File: src/rtl/manchester_rx_axis_packer.sv
// Packs decoded Manchester bytes into AXI4-Stream packets: a staging register holds the newest
// byte until its tlast is known (next byte, idle gap or length limit), then a FWFT FIFO buffers it.
module manchester_rx_axis_packer #(
  parameter int FIFO_DEPTH = 16,
  parameter int GAP_CYCLES = 32,
  parameter int MAX_LEN    = 256
) (
  input  logic                          aclk,
  input  logic                          areset,
  input  logic [7:0]                    in_data,
  input  logic                          in_valid,
  output logic [7:0]                    m_axis_tdata,
  output logic                          m_axis_tvalid,
  input  logic                          m_axis_tready,
  output logic                          m_axis_tlast,
  output logic                          overflow,
  output logic [15:0]                   drop_count,
  output logic [$clog2(FIFO_DEPTH):0]   fifo_level
);

  localparam int AW   = $clog2(FIFO_DEPTH);
  localparam int LW   = AW + 1;
  localparam int GW   = $clog2(GAP_CYCLES);
  localparam int LENW = $clog2(MAX_LEN + 1);
  localparam logic [GW-1:0]   GAP_LAST = GW'(GAP_CYCLES - 1);
  localparam logic [LENW-1:0] LEN_LAST = LENW'(MAX_LEN - 1);
  localparam logic [LW-1:0]   FULL_LVL = LW'(FIFO_DEPTH);

  typedef enum logic {ST_EMPTY, ST_HELD} stage_t;

  stage_t          state, state_nxt;
  logic [7:0]      stage_data;
  logic [GW-1:0]   gap_cnt;
  logic [LENW-1:0] len_cnt;
  logic            gap_done;
  logic            push, push_last;

  logic [8:0]      mem [FIFO_DEPTH];
  logic [AW-1:0]   wr_ptr, rd_ptr;
  logic [LW-1:0]   level;
  logic            pop, accept, full;
  logic [8:0]      head;

  assign gap_done = (gap_cnt == GAP_LAST);

  always_ff @(posedge aclk) begin
    if (areset) state <= ST_EMPTY;
    else        state <= state_nxt;
  end

  // in_valid always wins over gap expiry
  always_comb begin
    state_nxt = state;
    if (in_valid)                          state_nxt = ST_HELD;
    else if (state == ST_HELD && gap_done) state_nxt = ST_EMPTY;
  end

  always_comb begin
    push      = 1'b0;
    push_last = 1'b0;
    if (state == ST_HELD) begin
      if (in_valid) begin
        push      = 1'b1;
        push_last = (len_cnt == LEN_LAST);
      end else if (gap_done) begin
        push      = 1'b1;
        push_last = 1'b1;
      end
    end
  end

  // len_cnt advances on every push, dropped or not, so framing stays aligned
  always_ff @(posedge aclk) begin
    if (areset) begin
      stage_data <= '0;
      gap_cnt    <= '0;
      len_cnt    <= '0;
    end else begin
      if (in_valid) begin
        stage_data <= in_data;
        gap_cnt    <= '0;
      end else if (state == ST_HELD) begin
        gap_cnt    <= gap_cnt + 1'b1;
      end
      if (push) len_cnt <= push_last ? '0 : len_cnt + 1'b1;
    end
  end

  assign full   = (level == FULL_LVL);
  assign pop    = m_axis_tvalid & m_axis_tready;
  assign accept = push & (~full | pop);

  always_ff @(posedge aclk) begin
    if (accept) mem[wr_ptr] <= {push_last, stage_data};
  end

  always_ff @(posedge aclk) begin
    if (areset) begin
      wr_ptr     <= '0;
      rd_ptr     <= '0;
      level      <= '0;
      overflow   <= 1'b0;
      drop_count <= '0;
    end else begin
      if (accept) wr_ptr <= wr_ptr + 1'b1;
      if (pop)    rd_ptr <= rd_ptr + 1'b1;
      case ({accept, pop})
        2'b10:   level <= level + 1'b1;
        2'b01:   level <= level - 1'b1;
        default: level <= level;
      endcase
      if (push && !accept) begin
        overflow <= 1'b1;
        if (drop_count != '1) drop_count <= drop_count + 1'b1;
      end
    end
  end

  // head is gated so stale/unwritten memory never shows on the bus
  assign head          = mem[rd_ptr];
  assign m_axis_tvalid = (level != '0);
  assign m_axis_tdata  = m_axis_tvalid ? head[7:0] : '0;
  assign m_axis_tlast  = m_axis_tvalid ? head[8]   : 1'b0;
  assign fifo_level    = level;

endmodule

File: config.mk
export PLATFORM = asap7
export DESIGN_NAME = manchester_rx_axis_packer
export DESIGN_NICKNAME = d
export VERILOG_FILES = /design/src/rtl/manchester_rx_axis_packer.sv
export SDC_FILE = /design/constraint.sdc
export NUM_CORES = 1
export LEC_CHECK = 0
export ABC_AREA = 1
export ABC_CLOCK_PERIOD_IN_PS = 320
export BUFFER_PORTS_ARGS = -buffer_cell BUFx2_ASAP7_75t_R
export CAP_MARGIN = 20
export CORE_ASPECT_RATIO = 1.25
export CORE_MARGIN = 2
export CORE_UTILIZATION = 35
export CORNER = BC
export CTS_BUF_LIST = BUFx8_ASAP7_75t_R
export DETAILED_ROUTE_END_ITERATION = 10
export PLACE_DENSITY = 0.56
export SLEW_MARGIN = 25
export SYNTH_ARGS = -nofsm -noshare
export SYNTH_HDL_FRONTEND = slang
export SYNTH_SLANG_ARGS = --single-unit
File: constraint.sdc
# times in ps, capacitances in fF
create_clock -name aclk -period 320 [get_ports aclk]
set_input_delay 48 -clock aclk [delete_from_list [all_inputs] [get_ports aclk]]
set_output_delay 48 -clock aclk [all_outputs]
set_load 1 [all_outputs]
==> results list, run 1 <==
- The run finished with clean final reports.
* Final Skew: around 4.5 ps
- The pre-antenna-repair detailed-routing pass consisted of 3 iterations.
- Final worst setup slack: 9.62 ps
* Vias after detailed routing: a little under 10000
* Post-route antenna net violation count: 0
* Actual transition at the worst max-transition pin: 122 ps
- Endpoints failing hold: 0
- Detailed-routed wire length on M4: between 200 and 250 um
- The number of nets handed over by synthesis was about 1200.
- First-pass GRT wire length: just under 5000 um
- Starting Density: 0.355
- Library cell appearing most often on the critical path: AO21x1_ASAP7_75t_R
- Final number of setup-violating endpoints: 0
* Final Critical Period: between 300 and 400 ps
- Dpl hpwl: 2080 um
- In the global route stage, overall resource usage came out at 0.0608.
- The worst hold path was traced through 3 stages.
- The number of setup buffers added after CTS is 0.
- For this run, the register share of the synthesized area comes to 0.399.
* Flop2flop setup slack: between 30 and 40 ps
- Headroom to the max-slew limit came out at 0.619.
- Most common library cell in the layout ignoring fill and taps: AO21x1_ASAP7_75t_R
- Final Util: 0.383
- The total overflow left after global routing is 0.
- Synth Cell Area: 147 um^2
- Floorplan Core Area: roughly 410 um^2
* Worst Path Buf+Inv: 3
- Power per cell area: between 15000 and 20000 nW/um^2
* DRC violations left: 0
- For this run, the number of Yosys warnings is 1.
* TritonCTS clock tree: built
* CTS H-tree lvls: 1
- For this design the static power due to leakage is between 90 and 100 nW.
* Worst skew pair latency: approximately 63 ps
* TNS Setup: 0 ps
- Smallest hold slack: around 13 ps
* Largest stage delay on the critical path: 40 ps
- Max-cap viol count: 0
* Number of top-level design ports: 44
* Number of I/O port buffers: 43
* Largest voltage drop on the vdd net: 0.00491 V
- The worst setup path is captured at an output port.
* Area of the die: 601 um^2
* Highest net fanout along the worst path: 36
- Measured along the x axis, the die boundary spans roughly 22 um.
- Of the cells placed in the final design, the portion with a size suffix greater than 1 is 0.200.
- Number of sinks driven by the clock tree: roughly 200
* Type of the worst setup path: register to output port
- In this run the vertical extent of the chip is around 27 um.
- Routed length per placed instance: 2.24 um
- The startpoint identified for the worst hold timing path is in_data[5].
- STA puts the critical path data required time at 272 ps.
- CTS clk-pin slew, worst paths: around 12 ps
- M3 usage in global routing: 0.120
- Maximum root-to-sink buffer count: 3
* Setup slack after placement: 35.3 ps
- The min-delay analysis places its worst path in the category input port to register.
* Synthesized instance count: around 1200
* Vias per inst: 7.06
- For this run, global-route usage on M2 was measured as 0.147.
- Root Driver: BUFx8_ASAP7_75t_R
* Maximum number of pins on one net before global-route repair: about 70
- Counting flops and latches in the post-synthesis netlist gives roughly 200.
- 0 antenna diodes ended up in the layout.
- Summed over all nets, wire length on M3 after detailed routing comes to ~1500 um.
* Final #Nets: about 1200
* CTS Buf Count: 25
- M2 routed wirelength after detailed routing: about 1300 um
- The global routing stage identified its most utilized layer as M2.
- In the global route stage, M4 resource usage came out at 0.0174.
* Arr. time, crit path: roughly 260 ps
* Endpoint of the lowest-slack register-to-register path: fifo_level[3]
- Floorplan row count: 84
- For hold timing, the worst endpoint is stage_data[5].
- Worst r2r path cells: 12
* Placer Congestion: 0.547
- Delay-heaviest family, CP: compound AO/OA/AOI/OAI gates
- The area growth from synthesis to layout is 7.90%.
- In the layout the commonest cells are 209 x AO21x1_ASAP7_75t_R, 200 x DFFHQNx1_ASAP7_75t_R, 178 x OAI21x1_ASAP7_75t_R, 142 x INVx1_ASAP7_75t_R, 96 x NAND2x1_ASAP7_75t_R.
* Highest achievable clock rate: 3220 MHz
- The signal on the critical path passes through INVx1 > BUFx3 > AO21x1 > AO21x1 > AO21x1 > AO21x1 > AOI21x1 > BUFx2.
- Vias in the first global route: a little under 9000
* Share of the cycle needed by the critical path after routing: 0.970
- The netlist uses 34 different library cells.
* Total length of routed wires: around 3000 um
- The total count of max-transition violations in the final report was 0.
- Reg2reg start: fifo_level[3]
* Synthesized area divided by synthesized cell count: approximately 0.13 um^2
- For this design, the slowest cell found on the critical path is DFFHQNx1_ASAP7_75t_R.
- Number of DRC markers after the initial detailed-route iteration: approximately 200
* Type of element launching the critical path: register
[kinds of logic after synthesis]
kind of cell             count (synthesis)  synth area share
AO/OA/AOI/OAI                          492             0.345
XOR/XNOR                                 7           0.00764
adder cells (fa/ha/maj)                  2           0.00278
buffers and inverters                  215            0.0867
flip-flops                             201             0.399
AND/OR/NAND/NOR                        237             0.159
[how the worst max path moves through the flow]
stage	to	depth (start not counted)	slack, ps
floorplan	fifo_level[3]	12	51
global placement	fifo_level[3]	12	41
detailed placement	fifo_level[3]	12	35
CTS	m_axis_tdata[5]	8	0.06
global route	m_axis_tlast	8	-3
finish	m_axis_tlast	8	10
[state kept, by name, summed over array words and instances, names as in the netlist, named ones only]
register / count
mem: 144
drop_count: 16
len_cnt: 9
stage_data: 8
fifo_level: 5
gap_cnt: 5
rd_ptr: 4
wr_ptr: 4
overflow: 1
state: 1
[cell usage after synthesis (all sizes together)]
master | instances | area, um^2
AO21 | 210 | 18.4
DFFHQN | 201 | 58.6
OAI21 | 178 | 20.8
INV | 144 | 6.59
NAND2 | 113 | 10.9
BUF | 71 | 6.15
OA21 | 64 | 6.53
NOR2 | 58 | 5.60
AOI21 | 35 | 4.08
AND3 | 26 | 2.27
AND2 | 15 | 1.31
NAND3 | 8 | 1.41
OR4 | 7 | 0.714
XOR2 | 7 | 1.12
AND4 | 5 | 0.510
NOR3 | 3 | 0.481
AO31 | 2 | 0.467
FA | 2 | 0.408
OR2 | 2 | 0.204
AO32 | 1 | 0.117
AOI211 | 1 | 0.175
OAI22 | 1 | 0.146
[power breakdown]
part | switching, mW | internal (mW)
clock | 0.362 | 0.474
combinational | 0.480 | 0.403
sequential | 0.0679 | 1.06
total | 0.910 | 1.94
[repair_timing]
| item | in CTS | in global routing |
|---|---|---|
| hold buffers | 5 | 3 |
| gates resized for setup | 0 | 8 |
| endpoints found under the setup margin | 0 | 9 |
| endpoints found under the hold margin | 5 | 3 |
[per-layer routing]
metal	up-vias	share of wire
M1	3878	-
M2	5426	0.43
M3	334	0.48
M4	36	0.075
M5	0	0.015
M6	0	0
M7	-	0
[tightest hold or removal path: cells and delay by family]
family,cells,cell delay (ps)
buf+inv,2,23
compound gates,1,15
[through the flow]
stage          power (mW)  std cells  area, um^2
2_1_floorplan        1.88       1154         147
3_3_place_gp         2.04       1318         151
3_5_place_dp         2.04       1318         151
4_1_cts              2.86       1367         158
5_1_grt              2.95       1370         159
6_report             2.85       1370         159
[cell type report]
class	instances	area, um^2
multi-input cells	738	75.6
clock buffers	33	5.77
fillers	2062	255
flip-flops and latches	201	58.6
inverters	144	6.65
repair buffers	75	6.37
clock inverters	11	0.642
well taps	168	4.90
(Power assumes the default switching activity.)
==> run 2, diff against run 1 <==
--- a/config.mk
+++ b/config.mk
@@ -15,7 +15,7 @@
 export CORNER = BC
 export CTS_BUF_LIST = BUFx8_ASAP7_75t_R
 export DETAILED_ROUTE_END_ITERATION = 10
-export PLACE_DENSITY = 0.56
+export PLACE_DENSITY = 0.61
 export SLEW_MARGIN = 25
 export SYNTH_ARGS = -nofsm -noshare
 export SYNTH_HDL_FRONTEND = slang
==> results list, run 2 (synthesized netlist as in run 1, its figures left out) <==
* CTS H-tree lvls: 1
* Flop2flop setup slack: about 38 ps
* Total grt overflow: 0
- The flow ran to the end, but the final reports show violations.
- Arr. time, crit path: 280 ps
- Slew Limit Fails: 0
* Leading cell types in the layout, fill and taps excluded: 209 x AO21x1_ASAP7_75t_R, 200 x DFFHQNx1_ASAP7_75t_R, 178 x OAI21x1_ASAP7_75t_R, 146 x INVx1_ASAP7_75t_R, 96 x NAND2x1_ASAP7_75t_R
* Final Util: 0.385
- Post-route antenna net violation count: 0
- Max-cap viol count: 0
- Min-delay worst type: input port to register
- Largest voltage drop on the vdd net: between 0.004 and 0.005 V
- Number of fill cells: a little under 2000
* Required time at the endpoint of the critical path: around 270 ps
- Share of final-layout standard cells stronger than drive strength 1: 0.200
* Power per cell area: roughly 18000 nW/um^2
* Violations in the final reports: negative setup slack
* TritonCTS clock tree: built
- Final Skew: between 3 and 4 ps
- Final Critical Period: 328 ps
* Area of the die: between 600 and 700 um^2
* CTS Buf Count: 25
* Worst min-delay path startpoint: in_data[6]
- Max_slew headroom: 0.597
* Depth of the worst hold-timing path: 2
- Port buffering added between 40 and 50 buffers.
* Routing usage on M2: 0.140
* Largest register FFs: ~140
- The die is about 27 um tall.
- Worst skew pair latency: around 62 ps
* Root Driver: BUFx8_ASAP7_75t_R
- Highest net fanout along the worst path: between 40 and 50
* Vias per inst: 7.06
* Final number of setup-violating endpoints: 4
- The first global-routing pass estimated 4730 um of wire.
* M4 usage: 0.0152
- The total area inside the core boundary comes to 414 um^2.
- Final worst setup slack: -7.76 ps
* Antenna cells: 0
- The net count of the finished layout is between 1000 and 1500.
* Endpoint of the lowest-slack register-to-register path: fifo_level[3]
- Dividing the final minimum period by the clock period gives 1.02.
- Maximum number of pins on one net before global-route repair: 72
* Tot Pwr: between 2 and 3 mW
- CTS clk-pin slew, worst paths: 11 ps
- Dpl hpwl: 2020 um
* Endpoints failing hold: 0
- Area growth syn-to-layout: 8.33%
* Cell at the slowest stage of the critical path: DFFHQNx2_ASAP7_75t_R
- CP Capture Type: output port
- TNS Setup: -20.8 ps
- Together, buffers and inverters on the worst path number 3.
- Type of element launching the critical path: register
* Drt first pass iters: 4
* Largest stage delay on the critical path: roughly 53 ps
* Placer Congestion: around 0.54
- Vias after detailed routing: 9705
- Type of the worst setup path: register to output port
- In this design, the critical path's most frequently occurring cell is AO21x1_ASAP7_75t_R.
- Summed over all cells, the static leakage comes to roughly 100 nW.
* DRC violations left: 0
- Setup slack after placement: 35.1 ps
- The worst hold path terminates at stage_data[6].
* Total length of routed wires: between 3000 and 4000 um
* Number of top-level design ports: between 40 and 50
- Number of sinks driven by the clock tree: about 200
* Registers with the most flip-flops: mem (144), drop_count (16), len_cnt (9)
* Worst r2r path cells: 12
* Highest achievable clock rate: 3050 MHz
- Maximum root-to-sink buffer count: 3
* Busiest layer in global routing: M2
- The number of global-route vias before repair was ~9000.
- The library cell used most frequently in the layout, excluding fill and tap cells, is AO21x1_ASAP7_75t_R.
- The first routing iteration left 115 violations.
- Most flops, register: mem
* Overall routing resource usage: 0.0592
* Delay-heaviest family, CP: compound AO/OA/AOI/OAI gates
- Die extent in x: 22.3 um
* Routed length per placed instance: 2.20 um
- Walking the worst path, the cells encountered are INVx5 > BUFx12f > AO21x1 > AO21x1 > AO21x1 > AO21x1 > AOI21x1 > BUFx2.
* Actual transition at the worst max-transition pin: 129 ps
* Reg2reg start: fifo_level[3]
- The floorplan has 84 rows.
* Starting Density: 0.355
- In the global route stage, M3 resource usage came out at 0.120.
==> run 2: cell count changes in the layout (fill, tap and decap cells not counted), sizes merged <==
cell / before / now
CKINVDC: 0 / 1
BUF: 108 / 110
INV: 155 / 157
==> run 2: cell type report <==
cell class / instances / area [um^2] / share of cell area
flip-flops and latches: 201 / 58.6 / 0.368
multi-input cells: 738 / 75.6 / 0.475
clock inverters: 13 / 0.933 / 0.00586
well taps: 168 / 4.90 / 0.0308
clock buffers: 31 / 5.42 / 0.0341
repair inverters: 1 / 0.0583 / 0.000366
inverters: 144 / 6.65 / 0.0418
repair buffers: 79 / 7.01 / 0.0441
==> run 2: timing repair <==
action	in CTS	in global routing
setup buffers	0	5
gates cloned	0	2
hold buffers	7	0
pin swaps	0	5
resized for setup	4	12
setup endpoints to repair	6	9
hold endpoints to repair	7	0
==> run 2: power by group <==
| group | switching (mW) | internal [mW] | leakage (nW) |
|---|---|---|---|
| Sequential | 0.0671 | 1.06 | 30.6 |
| Clock | 0.358 | 0.448 | 5.10 |
| Combinational | 0.481 | 0.426 | 64.6 |
| Total | 0.906 | 1.94 | 100 |
==> run 2: worst reg2reg max path, stage delays in order, from the launching register on <==
cell and delay (ps):
DFFHQNx1_ASAP7_75t_R 49, NAND2x2_ASAP7_75t_R 15, NOR2x1_ASAP7_75t_R 20, AOI21x1_ASAP7_75t_R 25, OAI21x1_ASAP7_75t_R 20, INVx1_ASAP7_75t_R 23
FAx1_ASAP7_75t_R 19, INVx1_ASAP7_75t_R 19, FAx1_ASAP7_75t_R 19, XOR2x2_ASAP7_75t_R 30, AO21x1_ASAP7_75t_R 16, OAI21x1_ASAP7_75t_R 10
AOI21x1_ASAP7_75t_R 9
==> run 2: worst max path at each step <==
stage | end | slack (ps) | cells past startpoint
finish | m_axis_tdata[1] | -8 | 8
floorplan | fifo_level[3] | 51 | 12
global placement | fifo_level[3] | 39 | 12
CTS | m_axis_tdata[6] | 5 | 8
detailed placement | fifo_level[3] | 35 | 12
global route | m_axis_tdata[5] | -3 | 8
==> run 2: per-layer routing <==
layer / wire length [um] / vias to the layer above
M1: - / 3888
M2: 1290 / 5427
M3: 1470 / 337
M4: 213 / 53
M5: 60 / 0
M6: 0 / 0
M7: 0 / -
==> run 2: through the flow <==
stage | hold slack, ps | std cells | instance area (um^2)
after floorplan | 33.4 | 1154 | 147
after global placement | 34.3 | 1317 | 151
after detailed placement | 34.5 | 1317 | 151
after CTS | 0.157 | 1368 | 158
after global routing | 0.361 | 1375 | 159
final | 3.76 | 1375 | 159
==> run 3, diff against run 2 <==
--- a/config.mk
+++ b/config.mk
@@ -11,11 +11,12 @@
 export CAP_MARGIN = 20
 export CORE_ASPECT_RATIO = 1.25
 export CORE_MARGIN = 2
-export CORE_UTILIZATION = 35
+export CORE_UTILIZATION = 60
 export CORNER = BC
 export CTS_BUF_LIST = BUFx8_ASAP7_75t_R
 export DETAILED_ROUTE_END_ITERATION = 10
-export PLACE_DENSITY = 0.61
+export PLACE_DENSITY = 0.89
+export REMOVE_ABC_BUFFERS = 1
 export SLEW_MARGIN = 25
 export SYNTH_ARGS = -nofsm -noshare
 export SYNTH_HDL_FRONTEND = slang
==> results list, run 3 (synthesized netlist as in run 1, its figures left out) <==
- In this run the power density over the cells is 17500 nW/um^2.
- Min-delay worst type: input port to register
* Number of top-level design ports: 44
- Final Critical Period: ~310 ps
* Overall routing resource usage: 0.0834
* Endpoint of the lowest-slack register-to-register path: fifo_level[3]
- After legalization and detailed placement, the total HPWL measured 1870 um.
- Setup slack after placement: 35.1 ps
- Setup slack closes at between 5 and 6 ps.
- The total count of max-transition violations in the final report came to 0.
- Total grt overflow: 0
* CTS Buf Count: 22
* Leading cell types in the layout, fill and taps excluded: 209 x AO21x1_ASAP7_75t_R, 201 x DFFHQNx1_ASAP7_75t_R, 178 x OAI21x1_ASAP7_75t_R, 145 x INVx1_ASAP7_75t_R, 96 x NAND2x1_ASAP7_75t_R
- The number of antenna diodes in the final layout is 0.
- Of the cells placed in the final design, the portion with a size suffix greater than 1 is 0.184.
- Relative to the synthesized area, the layout overhead comes to 5.65%.
- Arr. time, crit path: 267 ps
- Final number of setup-violating endpoints: 0
- The die is roughly 21 um tall.
- The largest registers in the layout are mem (144), drop_count (16), len_cnt (9).
* Drt first pass iters: 5
- Worst skew pair latency: 61 ps
- The register with the most flip-flops in the layout has roughly 140 of them.
* Root Driver: BUFx8_ASAP7_75t_R
* Final Skew: ~3.7 ps
- The worst hold path passes through 2 cells.
* Highest net fanout along the worst path: 29
* CP Capture Type: output port
- Final #Nets: ~1200
- The floorplan step set the die width to approximately 18 um.
- CTS clk-pin slew, worst paths: 12 ps
- After routing, the total negative slack on setup checks comes to 0 ps.
- DRC violations left: 0
- M3 WL: 1420 um
- Floorplan row count: 64
- Floorplan Core Area: 241 um^2
- The clock drives about 200 sinks.
- Post-cts hold buffer count: 0
- Detailed routing placed a total of about 280 um of wire on M4.
- Number of I/O port buffers: between 40 and 50
- Cell leakage power: 97.7 nW
- Routed length per placed instance: 2.05 um
- Post-CTS timing repair inserted 0 buffers for setup.
- Type of the worst setup path: register to output port
* Vias after detailed routing: around 9700
- Actual transition at the worst max-transition pin: between 150 and 200 ps
* Placer Congestion: 0.567
- The die covers a little under 400 um^2.
- TritonCTS built the clock tree.
- In the finished design, the share of the clock period the worst path needs comes to 0.983.
* Number of DRC markers after the initial detailed-route iteration: 170
- Entering global routing, the biggest net connects 72 pins.
- Vias per inst: roughly 7.4
- Most flops, register: mem
* Max-cap viol count: 0
- Endpoints failing hold: 0
- The flow ran to the end, and the final reports show no timing, DRC or antenna violations.
* Largest voltage drop on the vdd net: approximately 0.0052 V
* Post-route antenna net violation count: 0
* Worst min-delay path startpoint: in_data[6]
* CTS H-tree lvls: 1
- Derived from the worst setup path, the maximum achievable clock frequency is around 3200 MHz.
- The worst register-to-register path begins at fifo_level[3].
* M2 routed wirelength after detailed routing: roughly 940 um
- For this configuration, the core starts out at a cell density of 0.610.
* Max_slew headroom: 0.485
- Type of element launching the critical path: register
- Worst r2r path cells: 12
* WHS Endpoint: stage_data[6]
- Most common library cell in the layout ignoring fill and taps: AO21x1_ASAP7_75t_R
* Required time at the endpoint of the critical path: 272 ps
- The first global-routing pass estimated around 4300 um of wire.
- The number of global-route vias before repair was 9121.
* Total length of routed wires: 2700 um
- For flop-to-flop paths, the worst setup slack is 37 ps.
- No sink is reached through more buffers than the 3 on the longest clock path.
- Overall power consumption after layout is estimated at 2.72 mW.
* RSZ-0062 raised after global routing: false
[run 3: where the power goes]
group / internal [mW] / switching [mW] / total (mW)
combinational: 0.396 / 0.471 / 0.867
clock: 0.388 / 0.333 / 0.722
sequential: 1.06 / 0.0658 / 1.13
[run 3: critical path, stage by stage (launching register included)]
cell and delay (ps):
DFFHQNx1_ASAP7_75t_R 49, INVx4_ASAP7_75t_R 21, BUFx12f_ASAP7_75t_R 23, AO21x1_ASAP7_75t_R 21, AO21x1_ASAP7_75t_R 16, AO21x1_ASAP7_75t_R 16, AO21x1_ASAP7_75t_R 18, AOI21x1_ASAP7_75t_R 12
BUFx2_ASAP7_75t_R 18
[run 3: timing repair]
item                       CTS  global route
resized for setup            2             6
gates cloned                 0             0
setup endpoints to repair    9             9
[run 3: final cells by class]
cell class	count	area [um^2]
fill	1181	85.5
multi-input combinational	738	75.6
sequential	201	58.6
inverter	144	6.63
timing repair buffer	63	5.41
clock buffer	27	4.72
tap	128	3.73
clock inverter	11	0.539
[run 3: how the worst max path moves through the flow]
stage	slack [ps]	cells past startpoint	to	start
global route	0.5	8	m_axis_tdata[3]	register
detailed placement	35	12	fifo_level[3]	fifo_level[3]
CTS	2	8	m_axis_tdata[3]	register
finish	5	8	m_axis_tdata[0]	register
global placement	40	12	fifo_level[3]	fifo_level[3]
floorplan	-184	6	m_axis_tdata[2]	register
[run 3: metal layers]
| metal | track usage | vias to the layer above | share of wire |
|---|---|---|---|
| M1 | - | 3845 | - |
| M2 | 0.182 | 5275 | 0.35 |
| M3 | 0.186 | 535 | 0.53 |
| M4 | 0.0168 | 56 | 0.10 |
| M5 | 0.0152 | 0 | 0.020 |
| M6 | 0 | 0 | 0 |
| M7 | 0 | - | 0 |
[run 3: stage by stage]
step           cell area [um^2]  std cells  utilization  hold WS, ps
6_report                    155       1312        0.645         3.22
5_1_grt                     155       1312        0.645        0.758
4_1_cts                     155       1312        0.644         2.45
3_5_place_dp                150       1274        0.622         34.6
3_3_place_gp                150       1274        0.622         34.2
2_1_floorplan               141       1083            -         33.5
